==> src/rtl/load_store_unit_if.sv <==
// CPU request/response and data-memory signals of the load/store unit.
interface load_store_unit_if;
    logic        req_valid;
    logic        req_ready;
    logic        req_write;
    logic [1:0]  req_size;
    logic        req_signed;
    logic [31:0] req_addr;
    logic [31:0] req_wdata;
    logic        resp_valid;
    logic [31:0] resp_rdata;
    logic        resp_error;
    logic [31:0] mem_addr;
    logic [31:0] mem_wdata;
    logic        mem_write;
    logic        mem_read;
    logic [31:0] mem_rdata;

    modport slave (
        input  req_valid, req_write, req_size, req_signed, req_addr, req_wdata, mem_rdata,
        output req_ready, resp_valid, resp_rdata, resp_error, mem_addr, mem_wdata, mem_write, mem_read
    );

    modport master (
        output req_valid, req_write, req_size, req_signed, req_addr, req_wdata, mem_rdata,
        input  req_ready, resp_valid, resp_rdata, resp_error, mem_addr, mem_wdata, mem_write, mem_read
    );
endinterface

==> src/rtl/load_store_unit.sv <==
// Byte/half/word loads and stores onto a word-wide data memory with big-endian byte lanes.
// Latency: response 1 cycle after accept on error, 2 for loads and word stores, 3 for sub-word stores.
// Backpressure: req_ready only while idle; nothing is queued while an access is in flight.
module load_store_unit #(
    parameter int MEM_WORDS = 256
) (
    input  logic             clk,
    input  logic             reset,
    load_store_unit_if.slave lsu
);
    localparam logic [1:0] IDLE  = 2'd0;
    localparam logic [1:0] READ  = 2'd1;
    localparam logic [1:0] WRITE = 2'd2;
    localparam logic [1:0] RESP  = 2'd3;

    localparam logic [31:0] MEM_WORDS_W = 32'(MEM_WORDS);

    logic [1:0]  state;
    logic        lat_write;
    logic        lat_signed;
    logic        lat_err;
    logic [1:0]  lat_size;
    logic [31:0] lat_addr;
    logic [31:0] lat_wdata;
    logic [31:0] word_buf;

    logic        bad_req;
    logic [4:0]  shamt;
    logic [31:0] lane_mask;
    logic [31:0] merged_word;
    logic [7:0]  byte_lane;
    logic [15:0] half_lane;
    logic [31:0] ext_data;

    always_comb begin
        bad_req = 1'b0;
        case (lsu.req_size)
            2'b00:   bad_req = 1'b0;
            2'b01:   bad_req = lsu.req_addr[0];
            2'b10:   bad_req = (lsu.req_addr[1:0] != 2'b00);
            default: bad_req = 1'b1;
        endcase
        if ({2'b00, lsu.req_addr[31:2]} >= MEM_WORDS_W) bad_req = 1'b1;
    end

    // Offset 0 is the most significant lane, so the shift counts down from the top.
    always_comb begin
        shamt     = 5'd0;
        lane_mask = 32'hffff_ffff;
        case (lat_size)
            2'b00: begin
                shamt     = {~lat_addr[1:0], 3'b000};
                lane_mask = 32'h0000_00ff << shamt;
            end
            2'b01: begin
                shamt     = {~lat_addr[1], 4'b0000};
                lane_mask = 32'h0000_ffff << shamt;
            end
            default: begin
                shamt     = 5'd0;
                lane_mask = 32'hffff_ffff;
            end
        endcase
    end

    assign merged_word = (word_buf & ~lane_mask) | ((lat_wdata << shamt) & lane_mask);
    assign byte_lane   = 8'(word_buf >> shamt);
    assign half_lane   = 16'(word_buf >> shamt);

    always_comb begin
        case (lat_size)
            2'b00:   ext_data = {{24{lat_signed & byte_lane[7]}}, byte_lane};
            2'b01:   ext_data = {{16{lat_signed & half_lane[15]}}, half_lane};
            default: ext_data = word_buf;
        endcase
    end

    always_ff @(posedge clk or posedge reset) begin
        if (reset) begin
            state      <= IDLE;
            lat_write  <= 1'b0;
            lat_signed <= 1'b0;
            lat_err    <= 1'b0;
            lat_size   <= 2'b00;
            lat_addr   <= 32'h0;
            lat_wdata  <= 32'h0;
            word_buf   <= 32'h0;
        end else begin
            case (state)
                IDLE: begin
                    if (lsu.req_valid) begin
                        lat_write  <= lsu.req_write;
                        lat_signed <= lsu.req_signed;
                        lat_size   <= lsu.req_size;
                        lat_addr   <= lsu.req_addr;
                        lat_wdata  <= lsu.req_wdata;
                        lat_err    <= bad_req;
                        if (bad_req)
                            state <= RESP;
                        else if (lsu.req_write && lsu.req_size == 2'b10)
                            state <= WRITE;
                        else
                            state <= READ;
                    end
                end
                READ: begin
                    word_buf <= lsu.mem_rdata;
                    state    <= lat_write ? WRITE : RESP;
                end
                WRITE:   state <= RESP;
                default: state <= IDLE;
            endcase
        end
    end

    // Outputs decode straight from state so reset clears them without waiting for a clock.
    assign lsu.req_ready  = (state == IDLE);
    assign lsu.resp_valid = (state == RESP);
    assign lsu.resp_error = (state == RESP) && lat_err;
    assign lsu.resp_rdata = ((state == RESP) && !lat_err && !lat_write) ? ext_data : 32'h0;
    assign lsu.mem_read   = (state == READ);
    assign lsu.mem_write  = (state == WRITE);
    assign lsu.mem_addr   = ((state == READ) || (state == WRITE)) ? {lat_addr[31:2], 2'b00} : 32'h0;
    assign lsu.mem_wdata  = (state == WRITE) ? merged_word : 32'h0;
endmodule

==> src/flat_wrapper.sv <==
// flat-port wrapper written by rule: the top's interface ports become plain ports
module load_store_unit_flat 
#(
    parameter int MEM_WORDS = 256
)
  (clk, reset, lsu_req_valid, lsu_req_write, lsu_req_size, lsu_req_signed, lsu_req_addr, lsu_req_wdata, lsu_mem_rdata, lsu_req_ready, lsu_resp_valid, lsu_resp_rdata, lsu_resp_error, lsu_mem_addr, lsu_mem_wdata, lsu_mem_write, lsu_mem_read);
  load_store_unit_if lsu_i ();
  input  logic clk;
  input  logic reset;
  input wire logic [$bits(lsu_i.req_valid)-1:0] lsu_req_valid;
  input wire logic [$bits(lsu_i.req_write)-1:0] lsu_req_write;
  input wire logic [$bits(lsu_i.req_size)-1:0] lsu_req_size;
  input wire logic [$bits(lsu_i.req_signed)-1:0] lsu_req_signed;
  input wire logic [$bits(lsu_i.req_addr)-1:0] lsu_req_addr;
  input wire logic [$bits(lsu_i.req_wdata)-1:0] lsu_req_wdata;
  input wire logic [$bits(lsu_i.mem_rdata)-1:0] lsu_mem_rdata;
  output wire logic [$bits(lsu_i.req_ready)-1:0] lsu_req_ready;
  output wire logic [$bits(lsu_i.resp_valid)-1:0] lsu_resp_valid;
  output wire logic [$bits(lsu_i.resp_rdata)-1:0] lsu_resp_rdata;
  output wire logic [$bits(lsu_i.resp_error)-1:0] lsu_resp_error;
  output wire logic [$bits(lsu_i.mem_addr)-1:0] lsu_mem_addr;
  output wire logic [$bits(lsu_i.mem_wdata)-1:0] lsu_mem_wdata;
  output wire logic [$bits(lsu_i.mem_write)-1:0] lsu_mem_write;
  output wire logic [$bits(lsu_i.mem_read)-1:0] lsu_mem_read;
  assign lsu_i.req_valid = lsu_req_valid;
  assign lsu_i.req_write = lsu_req_write;
  assign lsu_i.req_size = lsu_req_size;
  assign lsu_i.req_signed = lsu_req_signed;
  assign lsu_i.req_addr = lsu_req_addr;
  assign lsu_i.req_wdata = lsu_req_wdata;
  assign lsu_i.mem_rdata = lsu_mem_rdata;
  assign lsu_req_ready = lsu_i.req_ready;
  assign lsu_resp_valid = lsu_i.resp_valid;
  assign lsu_resp_rdata = lsu_i.resp_rdata;
  assign lsu_resp_error = lsu_i.resp_error;
  assign lsu_mem_addr = lsu_i.mem_addr;
  assign lsu_mem_wdata = lsu_i.mem_wdata;
  assign lsu_mem_write = lsu_i.mem_write;
  assign lsu_mem_read = lsu_i.mem_read;
  load_store_unit #(.MEM_WORDS(MEM_WORDS)) u_core (.clk(clk), .reset(reset), .lsu(lsu_i));
endmodule
==> config.mk <==
export PLATFORM = ihp-sg13g2
export DESIGN_NAME = load_store_unit_flat
export DESIGN_NICKNAME = d
export VERILOG_FILES = /design/src/rtl/load_store_unit_if.sv /design/src/rtl/load_store_unit.sv /design/src/flat_wrapper.sv
export SDC_FILE = /design/constraint.sdc
export NUM_CORES = 1
export LEC_CHECK = 0
export ABC_AREA = 1
export BUFFER_PORTS_ARGS = -buffer_cell sg13g2_buf_2
export CORE_MARGIN = 25
export CORE_UTILIZATION = 40
export DETAILED_ROUTE_END_ITERATION = 7
export PLACE_DENSITY = 0.72
export SETUP_SLACK_MARGIN = 0.5
export SLEW_MARGIN = 5
export SYNTH_ARGS = -nofsm -noshare
export SYNTH_HDL_FRONTEND = slang
export SYNTH_SLANG_ARGS = --single-unit
==> constraint.sdc <==
create_clock -name clk -period 2.68 [get_ports clk]
set_input_delay 0.536 -clock clk [delete_from_list [all_inputs] [get_ports clk]]
set_output_delay 0.536 -clock clk [all_outputs]
set_load 0.05 [all_outputs]
* Yosys cells after proc, flatten, opt, wreduce, memory -nomap -nowiden *
Cells that the tools add are included.
Widths: inputs -> output; s select.

storage, ports and cells
  output and inout port bits = 101
  register bits after elaboration = 103

cells by class
  reduce and logical (&&, ||, !) cells = 12
  mux-type cells = 13
  magnitude comparators = 1
  bitwise operators = 8
  equality and inequality tests = 7
  shift-type cells = 4

operators by type and width
  kind                   number
  $pmux 32 s2            2
  $mux 32                3
  $and 32x32->32         2
  $not 32->32            1
  $or 32x32->32          1
  $shl 16x5->32 const A  1
  $shl 32x5->32          1
  $shl 8x5->32 const A   1
  $shr 32x5->16          1
  $ge 30x9->1 const B    1
  $pmux 5 s2             1
  $eq 2x1->1 const B     3
  $eq 2x2->1 const B     3
  $logic_not 2->1        3
  $mux 2                 3
  $pmux 2 s3             1
  $logic_and 1x1->1      4
  $pmux 1 s3             1
  $and 1x1->1            2
  $logic_not 1->1        2
  $mux 1                 2
  $ne 2x2->1 const B     1
  $not 2->2              1
  $reduce_and 2->1       1
  other kinds (3)        3

* Depth between registers and ports, before layout *
Gate-level depths: netlist (run 1).

  word-level depth = 7
  mapped depth = 13

* Least setup slack after synthesis (run 1) *
No wires, ideal clock.

  kind = register to output
  from = register u_core.lat_size[1]
  to = output lsu_resp_rdata[23]
  data required time = 2,144 ps
  data arrival time = 1,335 ps
  slack = 809 ps
  cell stages (with the launch flop) = 14
  path through = dfrbpq_1 > buf_4 > nor2_2 > nand2_1 > buf_4 > nand2_2 > nor2_1 > nor2_1 > nand3_1 > buf_4 > nand2_2 > buf_8 > nor2b_1 > nor2b_1

on the way
  cells in the longest elaborated chain, start to end = 6
  elaborated cells on any way between the ends = 8

RTL lines
  what                                                  RTL line                                      source
  start: declaration                                    load_store_unit.sv:22                         logic [1:0] lat_size;
  start signal: assignment                              load_store_unit.sv:94                         lat_size <= lsu.req_size;
  $eq 2x1->1 / $logic_not 2->1 (equally long branches)  load_store_unit.sv:50, load_store_unit.sv:71
  $pmux 5 s2                                            load_store_unit.sv:50                         case (lat_size)
  $shr 32x5->16                                         load_store_unit.sv:67                         assign byte_lane = 8'(word_buf >> shamt);
  $and 1x1->1, on equally long branches                 load_store_unit.sv:73, load_store_unit.sv:72
  $pmux 32 s2 (*)                                       load_store_unit.sv:71                         case (lat_size)
  $mux 32 (*)                                           load_store_unit.sv:120                        assign lsu.resp_rdata = ((state == RESP) && !lat_err && !lat_write) ? ext_data : 32'h0;
  end: declaration                                      flat_wrapper.sv:19                            output wire logic [$bits(lsu_i.resp_rdata)-1:0] lsu_resp_rdata;

Mark *: on every way between the ends. The rest lies on a longest branch, timed or not.

* Final worst setup path (run 1) *
  from = register u_core.lat_size[1]
  to = output lsu_resp_rdata[31]

Same word-level chain as after synthesis.

==> run_results.csv, run 1 <==
group,metric,value,unit
routing,antenna_left,0,
grt,grt_pass1_vias,5822,
placed_design,placed_area,12700,um^2
timing,finalSetupViolCount,0,
worst_setup_path,cp-start-kind,"flop",
die,core,25800,um^2
routing,firstDrtPassIters,4,
die,die_area,45300,um^2
min_path,whs_path_depth,2,
routing,vias,5765,
run_status,violations,"max-fanout violations",
cts,cts_buffers,17,
timing,relSlewSlack,88.4,%
worst_setup_path,crit_path_max_fanout,8,
power_and_ir_drop,vdd_drop_max,15.8,mV
worst_setup_path,reg2regPathDepth,8,
routing,wl_per_cell,29.5,um
timing,tns,0,ns
timing,min_period,2.12,ns
grt,grt_pass1_wl,41.8,mm
yosys,yosysWarnings,1,
yosys,synth.distinct_cells,26,
routing,dr_wl_metal4,1.18,mm
yosys,seq_area_frac_synth,47.5,%
yosys,synth_comb_area_leader,"simple AND/OR/NAND/NOR gates",
yosys,ys_seq_elements,103,
worst_setup_path,critPathCaptureType,"output port",
worst_setup_path,critPathRequiredTime,2.14,ns
placed_design,place_hpwl,24.5,mm
cts,hold_buffers,0,
routing,drc_errors,0,
cells_and_area,nFillCells,1504,
grt,grt_use_total,8.45,%
die,well_tap_count,0,
timing,rsz0062_at_grt,"true",
cells_and_area,layout-drive-gt1-share,26.6,%
yosys,synthXorXnorAreaFrac,0,%
cells_and_area,design_area,14000,um^2
worst_setup_path,cp_slowest_cell,"dfrbpq_2",
power_and_ir_drop,powerDensity,645,nW/um^2
grt,antenna_found_initial,0,
routing,drt_iter0_drc,332,
yosys,yosysTopAreaCell,"dfrbpq_1",
yosys,avgSynthCellArea,14.8,um^2
run_status,status,"finished with violations",
yosys,ys.flop_type,"dfrbpq_1",
placed_design,gp_congestion,0.577,
cells_and_area,antennaDiodeCount,0,
grt,grt-ovfl-total,0,
worst_setup_path,cp.arrival,1.58,ns
yosys,yosys-top-cells-area,"dfrbpq_1, mux2_1, a21oi_1",
die,num_rows,42,
die,ios,204,
cells_and_area,area_growth,31.4,%
timing,hold_violations,0,
grt,grt_max_degree,17,
routing,wl,29.5,mm
yosys,synth_area,10600,um^2
placed_design,port_buffers,201,
timing,worst_slew_pin_slew,0.290,ns
timing,finClkSkew,0.00590,ns
power_and_ir_drop,p_leak,823,nW
yosys,synthMuxAreaShare,8.72,%
cts,cts.sinks,103,
cts,htree_levels,4,
cts,cts_tree,"done",
routing,vias_per_cell,5.77,
timing,post-route-period-util,78.9,%
timing,max_freq,473,MHz
timing,drv_fanout,1,
routing,wl_metal3,14.2,mm
routing,top_layer,"Metal5",
yosys,synth_compound_gate_area_share,16.9,%
run,drv_cap,0,
worst_setup_path,crit_chain,"buf_8 -> nor2_2 -> nand2_2 -> buf_8 -> nand2_2 -> nor2_2 -> nor2_2 -> nand3_1 -> nand2_2 -> buf_8 -> nor2b_1 -> nor2b_1 -> buf_4",
cts,clk_latency,0.30,ns
worst_setup_path,critPathMaxStageDelay,0.21,ns
timing,drv_slew,0,
yosys,yosysTopAreaCellShare,47.5,%
die,die_w,213,um
min_path,hold_path_class,"flop to flop",
cts,cts_root_buf,"buf_8",
worst_setup_path,reg2reg_slack,1.03,ns
die,start_util,41.2,%
die,die_h,213,um
worst_setup_path,crit_type,"flop to output port",
yosys,syn_inst,718,
cts,clk_pin_slew,0.03,ns
routing,wl_metal2,14.1,mm
yosys,synth-simple-area-share,19.5,%
cts,clockBufferDepth,2,
cells_and_area,fin_nets,1095,
## synthesized netlist by cell type, types with 2 or more instances
| cell type | count |
|---|---|
| nand2_2 | 3 |
| nor3_2 | 2 |
| o21ai_1 | 79 |
| nand2_1 | 100 |
| a21oi_1 | 88 |
| nand3_1 | 16 |
| nand4_1 | 2 |
| nor3_1 | 3 |
| nor2b_1 | 63 |
| nor2_1 | 60 |
| nor4_1 | 3 |
| dfrbpq_1 | 103 |
| a22oi_1 | 23 |
| a221oi_1 | 2 |
| mux2_1 | 51 |
| buf_1 | 48 |
| buf_4 | 4 |
| inv_1 | 60 |
## critical path, delay by kind of cell, from the launching register on
kind                   cells  cell delay, ns
buffers and inverters      4            0.43
flip-flops                 1            0.21
AND/OR/NAND/NOR            9            0.66
## layer usage
layer	vias to the layer above	track usage, %
Metal5	-	0
Metal4	5	0.543
Metal3	161	14.6
Metal2	2586	19.1
Metal1	3013	-
## flip-flops by register name, indices dropped and copies added (netlist names)
signal             flops
u_core.lat_addr       32
u_core.lat_err         1
u_core.lat_signed      1
u_core.lat_size        2
u_core.lat_wdata      32
u_core.lat_write       1
u_core.state           2
u_core.word_buf       32
## worst paths after layout
kind	endpoint	startpoint
setup / recovery	lsu_resp_rdata[31]	u_core.lat_size[1]
hold / removal	u_core.lat_addr[18]	u_core.lat_addr[18]
setup reg to reg	u_core.word_buf[15]	u_core.state[0]
hold reg to reg	u_core.lat_addr[18]	u_core.lat_addr[18]
max in group asynchronous	u_core.word_buf[10]	reset
min in group asynchronous	u_core.lat_wdata[21]	reset
## cell usage in the layout (no fill, tap or decap), types with 23 or more instances in the layout
cell,count
a21oi_1,86
a22oi_1,23
buf_1,83
buf_2,198
dfrbpq_1,101
inv_1,68
mux2_1,51
nand2_1,99
nor2_1,53
nor2b_1,59
o21ai_1,79
## layout make-up
class / count / area (um^2) / area share, %
Clock inverter: 9 / 49.0 / 0.351
Sequential cell: 103 / 5050 / 36.2
Multi-Input combinational cell: 499 / 4840 / 34.7
Tie cell: 2 / 14.5 / 0.104
Timing Repair Buffer: 308 / 2910 / 20.8
Clock buffer: 17 / 749 / 5.37
Inverter: 61 / 339 / 2.43
## report_power, final
group	switching (W)	internal (W)
registers	0.000394	0.00309
logic	0.00264	0.00150
clock network	0.000460	0.000904
total	0.00350	0.00549
## per-stage QoR
step	util [%]	setup WS (ns)	total power [W]	hold WS, ns	cells
CTS	52.7	0.496	0.00881	0.288	984
floorplan	-	0.809	0.00619	0.266	719
detailed placement	49.1	0.503	0.00738	0.279	954
global placement	49.1	0.559	0.00733	0.276	954
global route	54.2	0.415	0.00946	0.300	999
finish	54.2	0.565	0.00899	0.286	999
## kinds of logic after synthesis
kind of cell,count (synthesis)
mux,51
other cells,1
simple gates,256
buf+inv,115
compound gates,192
flops,103
## repair_timing
item / CTS / global route
gates resized for setup: 23 / 53
gates cloned: 0 / 0
setup buffers: 4 / 15
setup endpoints to repair: 49 / 63
pin swaps: 5 / 7
Power figures use the tool's default switching activity.
==> inputs of run 2 (changes only) <==
- clock period: 2.68 -> 2.15 ns (I/O delays scaled with it)
==> run 2 against run 1 <==
The run still ends with max-fanout violations unresolved. Hold slack better by 0.0027 ns. Sequential share of layout area decreased by 6.4 points. Clock power increased by 27%. Via count rose by 16%. Register-to-register slack worse by 0.41 ns. Clock-buffer cell count unchanged. Critical endpoint is now lsu_resp_rdata[29]. Largest cell class is now multi-input combinational cells. Highest routed layer unchanged.
==> run_results.csv, run 2 (synthesis gave the netlist of run 1 again) <==
group,metric,value,unit
run_status,status,"finished with violations",
run_status,violations,"max-fanout violations",
cells_and_area,area_growth,59.7,%
cells_and_area,final_cell_mix,"buf_2, buf_8, buf_1",
worst_setup_path,critPathMaxStageDelay,0.22,ns
placed_design,placed_area,12800,um^2
power_and_ir_drop,p_clk_share,12.1,%
cts,cts_root_buf,"buf_8",
worst_setup_path,crit_type,"flop to output port",
placed_design,gp_congestion,0.582,
power_and_ir_drop,powerDensity,842,nW/um^2
timing,tns,0,ns
grt,grt_max_degree,17,
die,die_h,213,um
grt,grt_pass1_vias,6198,
timing,finalSetupViolCount,0,
cells_and_area,fin_nets,1168,
cells_and_area,antennaDiodeCount,0,
power_and_ir_drop,total_power,0.0143,W
power_and_ir_drop,vdd_drop_max,9.57,mV
routing,wl_per_cell,34.1,um
cts,clockBufferDepth,2,
grt,grt_pass1_wl,46.9,mm
die,die_area,45300,um^2
placed_design,port_buffers,201,
worst_setup_path,cp.arrival,1.62,ns
timing,hold_slack,0.289,ns
worst_setup_path,critPathCaptureType,"output port",
cells_and_area,layout_commonest_cell,"buf_2",
cells_and_area,nFillCells,1145,
routing,firstDrtPassIters,5,
timing,max_freq,487,MHz
routing,antenna_left,0,
grt,grt_use_total,9.42,%
cts,cts.sinks,103,
timing,drv_fanout,1,
cts,clk_pin_slew,0.03,ns
cts,cts_buffers,17,
worst_setup_path,critPathRequiredTime,1.72,ns
die,core,25800,um^2
worst_setup_path,cp_slowest_cell,"dfrbpq_2",
run,drv_cap,0,
timing,min_period,2.05,ns
power_and_ir_drop,p_int,0.00884,W
min_path,hold_path_class,"flop to flop",
cts,clk_latency,0.31,ns
placed_design,pre_cts_ws,0.227,ns
die,well_tap_count,0,
cts,cts_tree,"done",
power_and_ir_drop,p_leak,756,nW
timing,fin_ws,0.0962,ns
cells_and_area,layout-drive-gt1-share,42.6,%
cells_and_area,design_area,17000,um^2
routing,vias_per_cell,6.23,
worst_setup_path,crit_path_max_fanout,5,
timing,hold_violations,0,
routing,drt_iter0_drc,540,
routing,wl,36.5,mm
timing,worst_slew_pin_slew,0.303,ns
power_and_ir_drop,switchingPower,0.00544,W
routing,drc_errors,0,
worst_setup_path,cp-start-kind,"flop",
grt,antenna_found_initial,0,
die,start_util,41.2,%
timing,post-route-period-util,95.5,%
routing,vias,6682,
timing,finClkSkew,0.0125,ns
timing,relSlewSlack,87.9,%
die,num_rows,42,
cts,htree_levels,4,
cts,hold_buffers,0,
grt,grt-ovfl-total,0,
timing,rsz0062_at_grt,"true",
power_and_ir_drop,p_seq_share,30.9,%
power_and_ir_drop,combPwrFrac,57.1,%
worst_setup_path,crit_chain,"nor2_2 -> nand2_2 -> buf_2 -> nand2_2 -> nor2_2 -> nor2_2 -> nand3_1 -> nand2_2 -> buf_8 -> nor2b_2 -> nor2b_2 -> buf_8",
placed_design,place_hpwl,25.4,mm
cells_and_area,top_regs,"u_core.lat_addr (32), u_core.lat_wdata (32), u_core.word_buf (32)",
power_and_ir_drop,switching_share,38.1,%
timing,drv_slew,0,
die,die_w,213,um
die,ios,204,
## run 2: changes by cell type in the layout (fill, tap and decap cells not counted), sizes merged
cell  change
buf      +73
## run 2: critical path: cells and delay by family (launching register included)
kind	cells	cell delay (ns)
and+or+nand+nor	9	0.77
buffers and inverters	3	0.33
DFF	1	0.22
## run 2: power by group through the flow
stage	Sequential, W	Clock (W)	Combinational, W
after floorplan	0.00413	0	0.00372
after global placement	0.00436	0	0.00496
after detailed placement	0.00435	0	0.00503
after CTS	0.00435	0.00172	0.00651
after global routing	0.00448	0.00181	0.00854
final	0.00441	0.00173	0.00815
## run 2: routing by layer
| metal | vias to the layer above | track usage, % | routed length (um) |
|---|---|---|---|
| Metal5 | - | 0 | 105 |
| Metal4 | 18 | 1.03 | 3650 |
| Metal3 | 427 | 15.3 | 15700 |
| Metal2 | 3072 | 22.1 | 17000 |
| Metal1 | 3165 | - | - |
## run 2: final cells by class
class	count	area [um^2]	share of cell area, %
clock buffer	17	749	4.42
clock inverter	9	49.0	0.289
inverter	61	377	2.23
multi-input combinational	499	5370	31.7
sequential	103	5060	29.8
tie	2	14.5	0.0856
timing repair buffer	381	5330	31.5
## run 2: worst paths after layout
kind                                startpoint  cells past startpoint              endpoint  slack [ns]
min                        u_core.lat_addr[26]                      2   u_core.lat_addr[26]        0.29
max                         u_core.lat_size[1]                     12    lsu_resp_rdata[29]         0.1
min reg2reg                u_core.lat_addr[26]                      2   u_core.lat_addr[26]        0.29
max in group asynchronous                reset                      4   u_core.word_buf[21]        1.21
max reg2reg                    u_core.state[0]                      8   u_core.lat_addr[11]        0.62
min in group asynchronous                reset                      2  u_core.lat_wdata[20]        0.38
## run 2: timing repair
item,CTS,global route
pin swaps,33,36
endpoints found under the setup margin,94,99
setup buffers,47,43
resized for setup,278,151
## run 2: metrics by stage
step | utilization, % | cells
after global placement | 49.8 | 956
final | 65.8 | 1072
after global routing | 65.8 | 1072
after floorplan | - | 719
after detailed placement | 49.8 | 956
after CTS | 60.7 | 1029
==> inputs of run 3 (changes only) <==
- ABC_AREA: 1 -> unset
==> run 3 against run 2 <==
The run still ends with max-fanout violations unresolved. Wire length shrank 14%. Combinational power shrank 11%. Final area shrank 9.5%. Utilization shrank 5.7 points. First-iteration DRC count shrank 40%. Critical endpoint is now lsu_resp_rdata[13].
==> run_results.csv, run 3 <==
group,metric,value,unit
worst_setup_path,cp.arrival,1.46,ns
timing,drv_slew,0,
routing,wl,31.4,mm
yosys,synth_common_cells,"mux2_1, dfrbpq_1, and2_1",
worst_setup_path,critPathCaptureType,"output port",
timing,min_period,1.89,ns
worst_setup_path,reg2regPathDepth,8,
cells_and_area,nFillCells,1181,
grt,grt_pass1_vias,5549,
routing,vias_per_cell,6.42,
worst_setup_path,cp-start-kind,"flop",
die,die_area,44800,um^2
worst_setup_path,r2r_end,"u_core.word_buf[4]",
grt,grt_max_degree,17,
die,die_h,212,um
grt,grt_use_total,8.89,%
yosys,avgSynthCellArea,20.0,um^2
grt,antenna_found_initial,0,
cells_and_area,antennaDiodeCount,0,
yosys,yosysWarnings,1,
cells_and_area,top_regs,"u_core.lat_addr (32), u_core.lat_wdata (32), u_core.word_buf (32)",
die,core,25500,um^2
yosys,ys_seq_elements,103,
cells_and_area,area_growth,46.9,%
run_status,violations,"max-fanout violations",
run,drv_cap,0,
yosys,yosys-top-cells-area,"dfrbpq_1, mux2_1, mux4_1",
placed_design,port_buffers,201,
die,num_rows,42,
yosys,yosysTopAreaCell,"dfrbpq_1",
cts,cts_tree,"done",
cts,cts.sinks,103,
min_path,hold_path_class,"input pin to flop",
timing,relSlewSlack,90.5,%
placed_design,place_hpwl,23.8,mm
power_and_ir_drop,vdd_drop_max,9.95,mV
routing,firstDrtPassIters,5,
die,start_util,40.9,%
power_and_ir_drop,total_power,0.0136,W
worst_setup_path,crit_type,"flop to output port",
routing,antenna_left,0,
cts,clk_pin_slew,0.03,ns
cts,clockBufferDepth,2,
min_path,hold_end,"u_core.word_buf[7]",
yosys,seq_area_frac_synth,48.3,%
grt,grt-ovfl-total,0,
routing,wl_per_cell,38.1,um
cts,cts_root_buf,"buf_8",
yosys,synth_most_common_cell,"mux2_1",
cells_and_area,layout_commonest_cell,"buf_2",
yosys,synth_compound_gate_area_share,9.60,%
timing,drv_fanout,1,
timing,finClkSkew,0.00982,ns
cts,clk_latency,0.31,ns
cells_and_area,layout-drive-gt1-share,44.2,%
yosys,synthMuxAreaShare,24.1,%
yosys,yosysTopAreaCellShare,48.3,%
routing,drc_errors,0,
power_and_ir_drop,p_leak,815,nW
min_path,min_from,"lsu_mem_rdata[7]",
yosys,synth_area,10400,um^2
cells_and_area,final_cell_mix,"buf_2, mux2_1, dfrbpq_1",
timing,tns,0,ns
yosys,synth-simple-area-share,11.7,%
timing,finalSetupViolCount,0,
cells_and_area,fin_nets,922,
worst_setup_path,critPathRequiredTime,1.72,ns
cts,htree_levels,4,
timing,post-route-period-util,88.0,%
die,die_w,212,um
yosys,ys.flop_type,"dfrbpq_1",
timing,worst_slew_pin_slew,0.238,ns
cts,cts_buffers,17,
run_status,status,"finished with violations",
die,well_tap_count,0,
placed_design,gp_congestion,0.613,
worst_setup_path,r2r-start,"u_core.state[1]",
die,ios,204,
yosys,synth_comb_area_leader,"multiplexers",
min_path,whs_path_depth,3,
routing,vias,5300,
timing,hold_violations,0,
grt,grt_pass1_wl,43.8,mm
timing,max_freq,529,MHz
routing,drt_iter0_drc,325,
power_and_ir_drop,powerDensity,884,nW/um^2
worst_setup_path,reg2reg_slack,0.63,ns
yosys,syn_inst,523,
worst_setup_path,crit_path_max_fanout,8,
yosys,synthXorXnorAreaFrac,0,%
timing,rsz0062_at_grt,"true",
yosys,synth.distinct_cells,34,
## run 3: repair_timing
action                                  in CTS  in global routing
setup buffers                               43                 10
pin swaps                                   48                 25
endpoints found under the setup margin      94                101
gates resized for setup                    234                 76
hold buffers                                 0                  0
## run 3: logic make-up (layout without fill, tap and decap cells)
kind of cell	count (synthesis)	in the layout
and+or+nand+nor	141	141
muxes	122	122
AOI/OAI and AO/OA	98	98
buffers and inverters	58	360
DFF	103	103
other	1	2
## run 3: metrics by stage
step | setup slack (ns) | util, % | hold WS, ns | area, um^2 | cells
CTS | 0.269 | 57.6 | 0.277 | 14700 | 816
global route | 0.195 | 60.1 | 0.279 | 15300 | 826
global placement | 0.415 | 48.0 | 0.291 | 12300 | 747
floorplan | 0.490 | - | 0.272 | 10500 | 524
finish | 0.258 | 60.1 | 0.303 | 15300 | 826
detailed placement | 0.363 | 48.0 | 0.291 | 12300 | 747
## run 3: how the worst max path moves through the flow
stage / endpoint / startpoint / slack [ns] / cells past startpoint
3_5_place_dp: lsu_resp_rdata[4] / u_core.lat_size[1] / 0.36 / 5
5_1_grt: lsu_resp_rdata[13] / u_core.lat_size[0] / 0.19 / 8
2_1_floorplan: lsu_resp_rdata[21] / u_core.state[1] / 0.49 / 10
6_report: lsu_resp_rdata[13] / u_core.lat_size[0] / 0.26 / 8
4_1_cts: lsu_resp_rdata[28] / u_core.lat_size[0] / 0.27 / 8
3_3_place_gp: lsu_resp_rdata[3] / u_core.lat_addr[0] / 0.42 / 5
## run 3: area by class of cell
class	instances	area (um^2)	area share, %
clock buffers	17	749	4.88
clock inverters	9	49.0	0.319
inverters	13	90.7	0.591
multi-input cells	361	5100	33.2
flip-flops and latches	103	5060	32.9
tie cells	2	14.5	0.0946
repair buffers	321	4290	27.9
## run 3: metal layers
metal	GRT usage, %	routed length [um]	vias to the layer above
Metal4	0.0391	1040	0
Metal3	15.7	15300	184
Metal2	20.3	15100	2561
Metal1	-	-	2555
Metal5	0	0	-
## run 3: where the power goes
group | internal, W | switching, W | total, W
combinational | 0.00371 | 0.00354 | 0.00725
sequential | 0.00394 | 0.000692 | 0.00463
clock | 0.00113 | 0.000563 | 0.00169
total | 0.00878 | 0.00480 | 0.0136
## run 3: worst max-delay path, cell delays in order, from the launching register on
cell      delay (ns)
dfrbpq_2        0.19
buf_8           0.08
nor2_2          0.11
o21ai_1         0.12
a22oi_1         0.13
buf_2           0.11
nand2_2         0.11
o21ai_1         0.12
buf_4           0.19
